--- src/rtl/alu_pkg.sv ---
// Shared constants and types for the bit-serial ALU sequencer and its decoder.
package alu_pkg;

   localparam logic [3:0] ALUOP_AND = 4'b0000;
   localparam logic [3:0] ALUOP_OR  = 4'b0001;
   localparam logic [3:0] ALUOP_ADD = 4'b0010;
   localparam logic [3:0] ALUOP_SUB = 4'b0110;
   localparam logic [3:0] ALUOP_SLT = 4'b0111;
   localparam logic [3:0] ALUOP_NOR = 4'b1100;

   localparam logic [1:0] OP_AND  = 2'b00;
   localparam logic [1:0] OP_OR   = 2'b01;
   localparam logic [1:0] OP_SUM  = 2'b10;
   localparam logic [1:0] OP_LESS = 2'b11;

   typedef enum logic [1:0] {
      ST_IDLE   = 2'b00,
      ST_RUN    = 2'b01,
      ST_LESS   = 2'b10,
      ST_FINISH = 2'b11
   } state_t;

   typedef struct packed {
      logic       ainv;
      logic       binv;
      logic [1:0] op;
      logic       cin0;
      logic       is_arith;
      logic       is_slt;
   } dec_t;

endpackage

--- src/rtl/alu_op_decode.sv ---
// Combinational ALUop decode into slice control fields; unknown codes behave as AND.
module alu_op_decode
   import alu_pkg::*;
(
   input  logic [3:0] alu_op,
   output dec_t       dec
);

   always_comb begin
      dec = '{ainv: 1'b0, binv: 1'b0, op: OP_AND, cin0: 1'b0, is_arith: 1'b0, is_slt: 1'b0};
      case (alu_op)
         ALUOP_OR:  dec.op = OP_OR;
         ALUOP_ADD: begin
            dec.op       = OP_SUM;
            dec.is_arith = 1'b1;
         end
         ALUOP_SUB, ALUOP_SLT: begin
            dec.binv     = 1'b1;
            dec.op       = OP_SUM;
            dec.cin0     = 1'b1;
            dec.is_arith = 1'b1;
            dec.is_slt   = (alu_op == ALUOP_SLT);
         end
         ALUOP_NOR: begin
            dec.ainv = 1'b1;
            dec.binv = 1'b1;
         end
         default: ;
      endcase
   end

endmodule

--- src/rtl/alu_serial_seq.sv ---
// Bit-serial ALU sequencer: drives an external 1-bit slice LSB first and
// assembles the WIDTH-bit result and flags.
//
// state     | meaning
// ST_IDLE   | waiting for Start
// ST_RUN    | one operand bit per cycle through the slice
// ST_LESS   | SLT only: route the set bit through the slice Less input
// ST_FINISH | Done pulse; Start here chains directly into ST_RUN
module alu_serial_seq
   import alu_pkg::*;
#(
   parameter int WIDTH = 32
) (
   input  logic             Clock,
   input  logic             Resetn,
   input  logic             Start,
   input  logic [3:0]       ALUop,
   input  logic [WIDTH-1:0] A,
   input  logic [WIDTH-1:0] B,
   output logic             Busy,
   output logic             Done,
   output logic [WIDTH-1:0] Result,
   output logic             Zero,
   output logic             Overflow,
   output logic             CarryOut,
   output logic             s_A,
   output logic             s_B,
   output logic             s_Ainvert,
   output logic             s_Binvert,
   output logic             s_Carry_in,
   output logic             s_Less,
   output logic [1:0]       s_Operation,
   input  logic             s_Result,
   input  logic             s_Carry_out
);

   localparam int CNT_W = (WIDTH > 2) ? $clog2(WIDTH) : 1;
   localparam logic [CNT_W-1:0] LAST_BIT = CNT_W'(WIDTH - 1);

   state_t           state_q, state_d;
   dec_t             dec_q, dec_d, dec_w;
   logic [WIDTH-1:0] a_q, a_d, b_q, b_d, result_q, result_d;
   logic [CNT_W-1:0] cnt_q, cnt_d;
   logic             carry_q, carry_d, zero_q, zero_d;
   logic             ovf_q, ovf_d, cout_q, cout_d, set_q, set_d;
   logic             ovf_w;

   alu_op_decode u_dec (
      .alu_op (ALUop),
      .dec    (dec_w)
   );

   // Slice drive depends only on registers, so the slice round trip never loops back here.
   always_comb begin
      s_A         = 1'b0;
      s_B         = 1'b0;
      s_Ainvert   = 1'b0;
      s_Binvert   = 1'b0;
      s_Carry_in  = 1'b0;
      s_Less      = 1'b0;
      s_Operation = OP_AND;
      case (state_q)
         ST_RUN: begin
            s_A         = a_q[0];
            s_B         = b_q[0];
            s_Ainvert   = dec_q.ainv;
            s_Binvert   = dec_q.binv;
            s_Carry_in  = carry_q;
            s_Operation = dec_q.op;
         end
         ST_LESS: begin
            s_Less      = set_q;
            s_Operation = OP_LESS;
         end
         default: ;
      endcase
   end

   assign ovf_w = carry_q ^ s_Carry_out;

   always_comb begin
      state_d  = state_q;
      dec_d    = dec_q;
      a_d      = a_q;
      b_d      = b_q;
      result_d = result_q;
      cnt_d    = cnt_q;
      carry_d  = carry_q;
      zero_d   = zero_q;
      ovf_d    = ovf_q;
      cout_d   = cout_q;
      set_d    = set_q;
      case (state_q)
         ST_IDLE, ST_FINISH: begin
            if (Start) begin
               state_d  = ST_RUN;
               dec_d    = dec_w;
               a_d      = A;
               b_d      = B;
               result_d = '0;
               cnt_d    = '0;
               carry_d  = dec_w.cin0;
               zero_d   = 1'b0;
               ovf_d    = 1'b0;
               cout_d   = 1'b0;
               set_d    = 1'b0;
            end else begin
               state_d = ST_IDLE;
            end
         end
         ST_RUN: begin
            result_d = {s_Result, result_q[WIDTH-1:1]};
            carry_d  = s_Carry_out;
            a_d      = a_q >> 1;
            b_d      = b_q >> 1;
            cnt_d    = cnt_q + 1'b1;
            if (cnt_q == LAST_BIT) begin
               if (dec_q.is_arith) begin
                  ovf_d  = ovf_w;
                  cout_d = s_Carry_out;
                  set_d  = s_Result ^ ovf_w;
               end
               zero_d  = (result_d == '0);
               state_d = dec_q.is_slt ? ST_LESS : ST_FINISH;
            end
         end
         ST_LESS: begin
            result_d = {{(WIDTH-1){1'b0}}, s_Result};
            zero_d   = ~s_Result;
            state_d  = ST_FINISH;
         end
         default: state_d = ST_IDLE;
      endcase
   end

   always_ff @(posedge Clock or negedge Resetn) begin
      if (!Resetn) begin
         state_q  <= ST_IDLE;
         dec_q    <= '0;
         a_q      <= '0;
         b_q      <= '0;
         result_q <= '0;
         cnt_q    <= '0;
         carry_q  <= 1'b0;
         zero_q   <= 1'b0;
         ovf_q    <= 1'b0;
         cout_q   <= 1'b0;
         set_q    <= 1'b0;
      end else begin
         state_q  <= state_d;
         dec_q    <= dec_d;
         a_q      <= a_d;
         b_q      <= b_d;
         result_q <= result_d;
         cnt_q    <= cnt_d;
         carry_q  <= carry_d;
         zero_q   <= zero_d;
         ovf_q    <= ovf_d;
         cout_q   <= cout_d;
         set_q    <= set_d;
      end
   end

   assign Busy     = (state_q == ST_RUN) || (state_q == ST_LESS);
   assign Done     = (state_q == ST_FINISH);
   assign Result   = result_q;
   assign Zero     = zero_q;
   assign Overflow = ovf_q;
   assign CarryOut = cout_q;

endmodule

--- config.mk ---
export PLATFORM = ihp-sg13g2
export DESIGN_NAME = alu_serial_seq
export DESIGN_NICKNAME = d
export VERILOG_FILES = /design/src/rtl/alu_pkg.sv /design/src/rtl/alu_op_decode.sv /design/src/rtl/alu_serial_seq.sv
export SDC_FILE = /design/constraint.sdc
export NUM_CORES = 1
export LEC_CHECK = 0
export ABC_CLOCK_PERIOD_IN_PS = 1500
export BUFFER_PORTS_ARGS = -buffer_cell sg13g2_buf_2
export CORE_UTILIZATION = 59
export CTS_CLUSTER_SIZE = 5
export DETAILED_ROUTE_END_ITERATION = 8
export PLACE_DENSITY = 0.83
export SETUP_SLACK_MARGIN = 0.5
export SYNTH_ARGS = -nofsm -noshare
export SYNTH_HDL_FRONTEND = slang
export SYNTH_SLANG_ARGS = --single-unit
--- constraint.sdc ---
create_clock -name Clock -period 1.5 [get_ports Clock]
set_input_delay 0 -clock Clock [delete_from_list [all_inputs] [get_ports Clock]]
set_output_delay 0 -clock Clock [all_outputs]
set_load 0.005 [all_outputs]
==> run metrics, run 1 <==
first-pass GRT wire length=39400 microns; HP Class=input pin to register; Pwr Density=786 mW/mm^2; sequential power share=0.548; worst r2r dst=CarryOut; Num CTS Buffers=49; Mapped Cells=569; Synth-to-Final Area Change=46.7%; row cnt=33; ANT cells=0; gr ovfl total=0; Synth top area share=0.564; Yosys warning total=1; Net Sw Frac=0.254; Hold Crit Endpoint=b_q[29]; CTS max path bufs=3; CP top delay family=buffers and inverters; flop-to-flop setup slack=0.24 ns; Max Fanout on Critical Path=5; H-tree Lvls=5; Clk pin slew, worst setup/hold paths=0.04 ns; Final min period=1.26 ns; Peak VDD IR=13.9 mV; dpl hpwl=15100 microns; drt wl/cell=34.3 microns; Starting Density=0.612; Fmax=0.796 GHz; buffers added on ports=117; Worst Reg-to-Reg Cells=9; worst slew pin tran=0.266 ns; DRC viols=0; CTS sink count=113; drt via density=6.82; Sum Neg Setup Slack=0 ns; Worst-Skew Late Latency=0.43 ns; GRT Total Usage=0.130; Post-Syn Area=0.00982 sq mm; Leak=278 nW; power share of the clock group=0.240; top_reg_cell synth=dfrbpq_1; Seq/Total Area, Yosys=0.564; vias in the first global route=5534; Worst setup SP type=register; CP Class=register to register; RSZ-0062 raised after global routing=true; post-route clock period utilization=0.837; Crit path buffers/inverters=6; CTS tree=done; largest net degree at the start of global routing=17; Final GP Congestion=0.525; CP required=1.81 ns; worst relative slew slack=0.894; failing checks=fanout limit; Crit. End Element=register; num ports=118; Placed Cells=727; tapcell count=0; Int Pwr=0.00845 W; Final Net Count=963; 1st-iter DRT viols=630; net switching power=0.00288 W; Metal2 Wirelength=15900 microns; CP Launch Point=state_q[0]; Yosys cell types=33; Antenna Nets Post-Route=0; WL final=31000 microns; DR WL Metal4=3650 microns; critical path arrival=1.57 ns; syn_area_per_cell=17.3 sq um; top post-synthesis cells by area=dfrbpq_1 (56%), o21ai_1 (7.2%), and2_1 (6.4%); die area=0.0269 sq mm; combinational share of power=0.213; Slowest Stage Delay on Critical Path=0.20 ns; final hold vios=0; clock skew=0.0131 ns; DIE WIDTH=164 microns; Setup Viol. Count Final=0; CP max stage cell=nand4_1; Final Instance Count excl. Fillers=903; CP Cell Sequence=nor2b_2, buf_8, buf_16, buf_1, buf_8, nand4_1, inv_1, a22oi_1, inv_1; hold path depth=4; Post-Synthesis Net Count=642; Metal3 wire length=11400 microns; root buf cell=buf_4; max_cap viols=0; Core ar.=0.0160 sq mm; Yosys reg bits=113; leading area contributor after synthesis=dfrbpq_1; max-slew violation count=0; outcome=complete, but fails checks; Min-Delay Startpoint=B[29]; chip height=164 microns; share of cells above drive strength 1=0.318; initial antenna violation count=0; max-fanout violation count=1; routed via count=6161; R2R Path Start=state_q[0]; drt pass-1 iters=4
==> logic make-up (layout without fill, tap and decap cells) <==
family,after synthesis,after routing,synth area share
compound gates,188,188,0.183
simple gates,180,180,0.158
flops,113,113,0.564
buf+inv,83,417,0.0861
xor+xnor,3,3,0.00444
mux,2,2,0.00388
==> worst max-delay path by stage <==
stage	depth (start not counted)	endpoint
after global placement	8	b_q[5]
after floorplan	7	dec_q[3]
after CTS	5	s_B
after detailed placement	6	a_q[11]
final	9	CarryOut
after global routing	9	CarryOut
==> per-layer routing <==
metal | track usage | share of wire | vias up
Metal2 | 0.362 | 0.51 | 3006
Metal1 | - | - | 2680
Metal4 | 0.0111 | 0.12 | 6
Metal3 | 0.170 | 0.37 | 469
Metal5 | 0 | 0.00045 | -
==> cell type report <==
type                       count  area [sq um]
fill                         396          1650
sequential                   113          5540
clock buffer                  49           856
inverter                      40           223
clock inverter                15          81.6
multi-input combinational    373          3600
timing repair buffer         313          4100
==> state kept, by name, indices dropped and copies added (netlist names) <==
register and flops:
Result 32, Overflow 1, CarryOut 1, cnt_q 5, a_q 32, state_q 2, set_q 1, b_q 32
dec_q 5, Zero 1, carry_q 1
==> power groups by stage <==
| stage | logic [W] | clock network (W) | registers (W) |
|---|---|---|---|
| 4_1_cts | 0.00202 | 0.00257 | 0.00610 |
| 2_1_floorplan | 0.00108 | 0 | 0.00599 |
| 6_report | 0.00241 | 0.00271 | 0.00620 |
| 3_3_place_gp | 0.00167 | 0 | 0.00609 |
| 5_1_grt | 0.00260 | 0.00285 | 0.00627 |
| 3_5_place_dp | 0.00176 | 0 | 0.00614 |
==> repair_timing <==
action	4_1_cts	5_1_grt
pin swaps	10	25
endpoints found under the setup margin	120	121
hold buffers	74	0
resized for setup	99	85
setup buffers	22	16
endpoints found under the hold margin	85	0
==> cells in the mapped netlist, types with 2 or more instances <==
cell	instances
nor2b_1	3
and2_1	69
buf_1	7
nand2b_1	3
nor4_1	7
a22oi_1	34
a21oi_1	67
a21o_1	8
xnor2_1	2
o21ai_1	78
nor2_1	4
buf_2	16
inv_1	39
nor2b_2	2
buf_8	12
buf_4	7
dfrbpq_1	113
nand3_1	7
nor3_1	3
nand4_1	2
nand2_1	74
==> worst register-to-register path: cells and delay by family, from the launching register on <==
| kind | cells | stage delay, ns |
|---|---|---|
| compound gates | 1 | 0.08 |
| buf+inv | 6 | 0.50 |
| flops | 1 | 0.19 |
| simple gates | 2 | 0.37 |
==> cells in the final DEF, fill, tap and decap left out, types with 2 or more instances in the layout <==
master	Yosys	final
buf_8	12	65
buf_1	7	44
and2_2	0	2
inv_1	39	54
nand2_1	74	68
a21o_2	1	2
dfrbpq_1	113	111
nor2b_2	2	3
a21oi_1	67	48
a22oi_1	34	34
nor2_1	4	3
nor4_2	1	3
dfrbpq_2	0	2
nand2_2	1	7
nor2b_1	3	2
nand4_1	2	2
o21ai_1	78	78
buf_4	7	37
buf_16	1	2
nand2b_1	3	3
xnor2_1	2	2
dlygate4sd3_1	0	74
nor3_1	3	3
a21oi_2	0	19
nor4_1	7	5
and2_1	69	67
buf_2	16	140
nand3_1	7	7
a21o_1	8	7
==> stage by stage <==
stage / setup WS, ns / util / hold WS [ns] / power, W / instance area (sq um)
floorplan: 0.540 / - / 0.0970 / 0.00707 / 9820
detailed placement: 0.218 / 0.679 / 0.188 / 0.00789 / 10900
global route: 0.163 / 0.897 / 0.139 / 0.0117 / 14400
finish: 0.244 / 0.897 / 0.147 / 0.0113 / 14400
global placement: 0.300 / 0.679 / 0.194 / 0.00776 / 10900
CTS: 0.313 / 0.857 / 0.136 / 0.0107 / 13700
Note: power is estimated with default switching activity, not from simulation.
==> inputs of run 2 (changes only) <==
--- a/config.mk
+++ b/config.mk
@@ -5,12 +5,12 @@
 export SDC_FILE = /design/constraint.sdc
 export NUM_CORES = 1
 export LEC_CHECK = 0
-export ABC_CLOCK_PERIOD_IN_PS = 1500
+export ABC_CLOCK_PERIOD_IN_PS = 1100
 export BUFFER_PORTS_ARGS = -buffer_cell sg13g2_buf_2
-export CORE_UTILIZATION = 59
+export CORE_UTILIZATION = 50
 export CTS_CLUSTER_SIZE = 5
 export DETAILED_ROUTE_END_ITERATION = 8
-export PLACE_DENSITY = 0.83
+export PLACE_DENSITY = 0.74
 export SETUP_SLACK_MARGIN = 0.5
 export SYNTH_ARGS = -nofsm -noshare
 export SYNTH_HDL_FRONTEND = slang
==> constraint.sdc (replaced) <==
create_clock -name Clock -period 1.1 [get_ports Clock]
set_input_delay 0 -clock Clock [delete_from_list [all_inputs] [get_ports Clock]]
set_output_delay 0 -clock Clock [all_outputs]
set_load 0.005 [all_outputs]
==> run 2 against run 1 <==
Net effect: the flow finishes with violations (fanout limit, setup timing); design area grew 9.5%; via count is 1.4% lower; wire length down 0.45%; combinational power up 66%; sequential power increased by 39%; register-to-register slack got worse by 0.39 ns; utilization shrank 6.8 points; critical endpoint is now Result[7]; highest routed layer unchanged.
==> run metrics, run 2 (synthesis gave the netlist of run 1 again) <==
outcome=complete, but fails checks (unchanged); failing checks=fanout limit, setup timing (was fanout limit); DR WL Metal4=3360 microns (was 3650 microns); Setup Viol. Count Final=68 (was 0); drt via density=6.54 (was 6.82); Core ar.=0.0190 sq mm (was 0.0160 sq mm); Crit path buffers/inverters=6 (unchanged); area of the multi-input gates=0.00359 sq mm (was 0.00360 sq mm); critical path arrival=1.48 ns (was 1.57 ns); Max Fanout on Critical Path=6 (was 5); CP max stage cell=dfrbpq_2 (was nand4_1); Worst setup SP type=register (unchanged); routed via count=6072 (was 6161); DRC viols=0 (unchanged); RSZ-0062 raised after global routing=true (unchanged); worst relative slew slack=0.890 (was 0.894); share of cells above drive strength 1=0.362 (was 0.318); Sum Neg Setup Slack=-2.97 ns (was 0 ns); Metal3 wire length=11300 microns (was 11400 microns); root buf cell=buf_8 (was buf_4); gr ovfl total=0 (unchanged); CP Cell Sequence=nor2b_2, buf_1, buf_2, nor3_2, buf_2, buf_8, buf_8, a22oi_1, inv_1 (was nor2b_2, buf_8, buf_16, buf_1, buf_8, nand4_1, inv_1, a22oi_1, inv_1); Worst-Skew Late Latency=0.36 ns (was 0.43 ns); Slowest Stage Delay on Critical Path=0.20 ns (about the same); Crit. End Element=register (unchanged); dpl hpwl=15200 microns (was 15100 microns); 1st-iter DRT viols=444 (was 630); Synth-to-Final Area Change=60.6% (was 46.7%); Peak VDD IR=21.2 mV (was 13.9 mV); HP Class=input pin to asynchronous set/reset pin (was input pin to register); Antenna Nets Post-Route=0 (unchanged); initial antenna violation count=0 (unchanged); buffers added on ports=117 (unchanged); final hold vios=0 (unchanged); Final min period=1.25 ns (was 1.26 ns); register area=0.00560 sq mm (was 0.00554 sq mm); Final Net Count=989 (was 963); drt pass-1 iters=4 (unchanged); Int Pwr=0.0144 W (was 0.00845 W); pre-CTS setup slack=0.0274 ns (was 0.218 ns); WL final=30800 microns (was 31000 microns); largest net degree at the start of global routing=17 (unchanged); Fmax=0.802 GHz (was 0.796 GHz); Final Instance Count excl. Fillers=929 (was 903); post-route clock period utilization=1.13 (was 0.837); net switching power=0.00440 W (was 0.00288 W); DIE WIDTH=175 microns (was 164 microns); Final WS setup=-0.147 ns (was 0.244 ns); fill count=561 (was 396); vias in the first global route=5624 (was 5534); Area after DPL=0.0111 sq mm (was 0.0109 sq mm); max_cap viols=0 (unchanged); CP required=1.34 ns (was 1.81 ns); sequential power share=0.459 (was 0.548); die area=0.0307 sq mm (was 0.0269 sq mm); CP Depth=9 (unchanged); num ports=118 (unchanged); drt wl/cell=33.2 microns (was 34.3 microns); commonest non-fill, non-tap cells in the layout=buf_2 (133), buf_8 (84), o21ai_1 (78) (was buf_2 (140), dfrbpq_1 (111), o21ai_1 (78)); GRT Total Usage=0.118 (was 0.130); CTS sink count=113 (unchanged); power share of the clock group=0.329 (was 0.240); worst slew pin tran=0.276 ns (was 0.266 ns); tapcell count=0 (unchanged); CTS tree=done (unchanged); Num CTS Buffers=49 (unchanged); Leak=411 nW (was 278 nW); Net Sw Frac=0.234 (was 0.254); Metal2 Wirelength=16100 microns (was 15900 microns); first-pass GRT wire length=41300 microns (was 39400 microns); row cnt=36 (was 33); combinational share of power=0.213 (about the same); Pwr Density=1190 mW/mm^2 (was 786 mW/mm^2); clock skew=0.00909 ns (was 0.0131 ns); H-tree Lvls=5 (unchanged); Clk pin slew, worst setup/hold paths=0.03 ns (was 0.04 ns); max-fanout violation count=1 (unchanged); cell area after layout=0.0158 sq mm (was 0.0144 sq mm); Starting Density=0.517 (was 0.612); max-slew violation count=0 (unchanged); CP Class=register to register (unchanged); CTS max path bufs=3 (unchanged); Placed Cells=734 (was 727); chip height=175 microns (was 164 microns); Worst Reg-to-Reg Cells=9 (unchanged); CP top delay family=buffers and inverters (unchanged); most common library cell in the layout ignoring fill and taps=buf_2 (unchanged); ANT cells=0 (unchanged); Final GP Congestion=0.523 (was 0.525)
==> run 2: cell count changes in the layout (fill, tap and decap cells not counted), moves of 11 or more <==
cell / previous run / this run
dfrbpq_2: 2 / 37
dfrbpq_1: 111 / 76
buf_1: 44 / 55
buf_8: 65 / 84
buf_16: 2 / 28
buf_4: 37 / 17
==> run 2: power groups by stage <==
stage / clock network, W / logic, W / registers, W
2_1_floorplan: 0 / 0.00154 / 0.00818
3_3_place_gp: 0 / 0.00244 / 0.00826
3_5_place_dp: 0 / 0.00254 / 0.00832
4_1_cts: 0.00604 / 0.00328 / 0.00845
5_1_grt: 0.00639 / 0.00430 / 0.00872
6_report: 0.00618 / 0.00400 / 0.00862
==> run 2: repair_timing <==
item / in CTS / in global routing
resized for setup: 158 / 61
pin swaps: 39 / 34
hold endpoints to repair: 76 / 0
endpoints found under the setup margin: 158 / 158
setup buffers: 40 / 20
hold buffers: 71 / 0
==> run 2: metrics by stage <==
stage,power [W],util,hold slack [ns]
2_1_floorplan,0.00972,-,0.0970
3_3_place_gp,0.0107,0.585,0.207
6_report,0.0188,0.829,0.00372
3_5_place_dp,0.0109,0.585,0.202
5_1_grt,0.0194,0.829,0.00848
4_1_cts,0.0178,0.796,-0.00958
==> run 2: final timing paths <==
kind / slack (ns) / from / end
worst max-delay path: -0.15 / state_q[0] / Result[7]
worst min-delay path: 0.004 / Resetn / b_q[22]
worst max register to register: -0.15 / state_q[0] / Result[7]
worst min register to register: 0.28 / a_q[4] / a_q[4]
max in group asynchronous: 0.70 / Resetn / Result[3]
min in group Clock: 0.10 / Start / state_q[0]
==> run 2: cell type report <==
cell class	instances	share of cell area
clock buffer	49	0.0954
timing repair buffer	339	0.302
clock inverter	15	0.00518
sequential	113	0.355
multi-input combinational	373	0.227
inverter	40	0.0146
==> run 2: layer usage <==
layer / global-route usage / up-vias / part of all wire
Metal5: 0 / - / 0.00065
Metal2: 0.332 / 2919 / 0.52
Metal3: 0.153 / 409 / 0.37
Metal4: 0.00722 / 5 / 0.11
Metal1: - / 2739 / -
==> run 2: worst reg2reg max path, delay by kind of cell (launching register included) <==
family                 cells  stage delay [ns]
buffers and inverters      6             0.58
AND/OR/NAND/NOR            2             0.29
flip-flops                 1             0.20
AO/OA/AOI/OAI              1             0.05
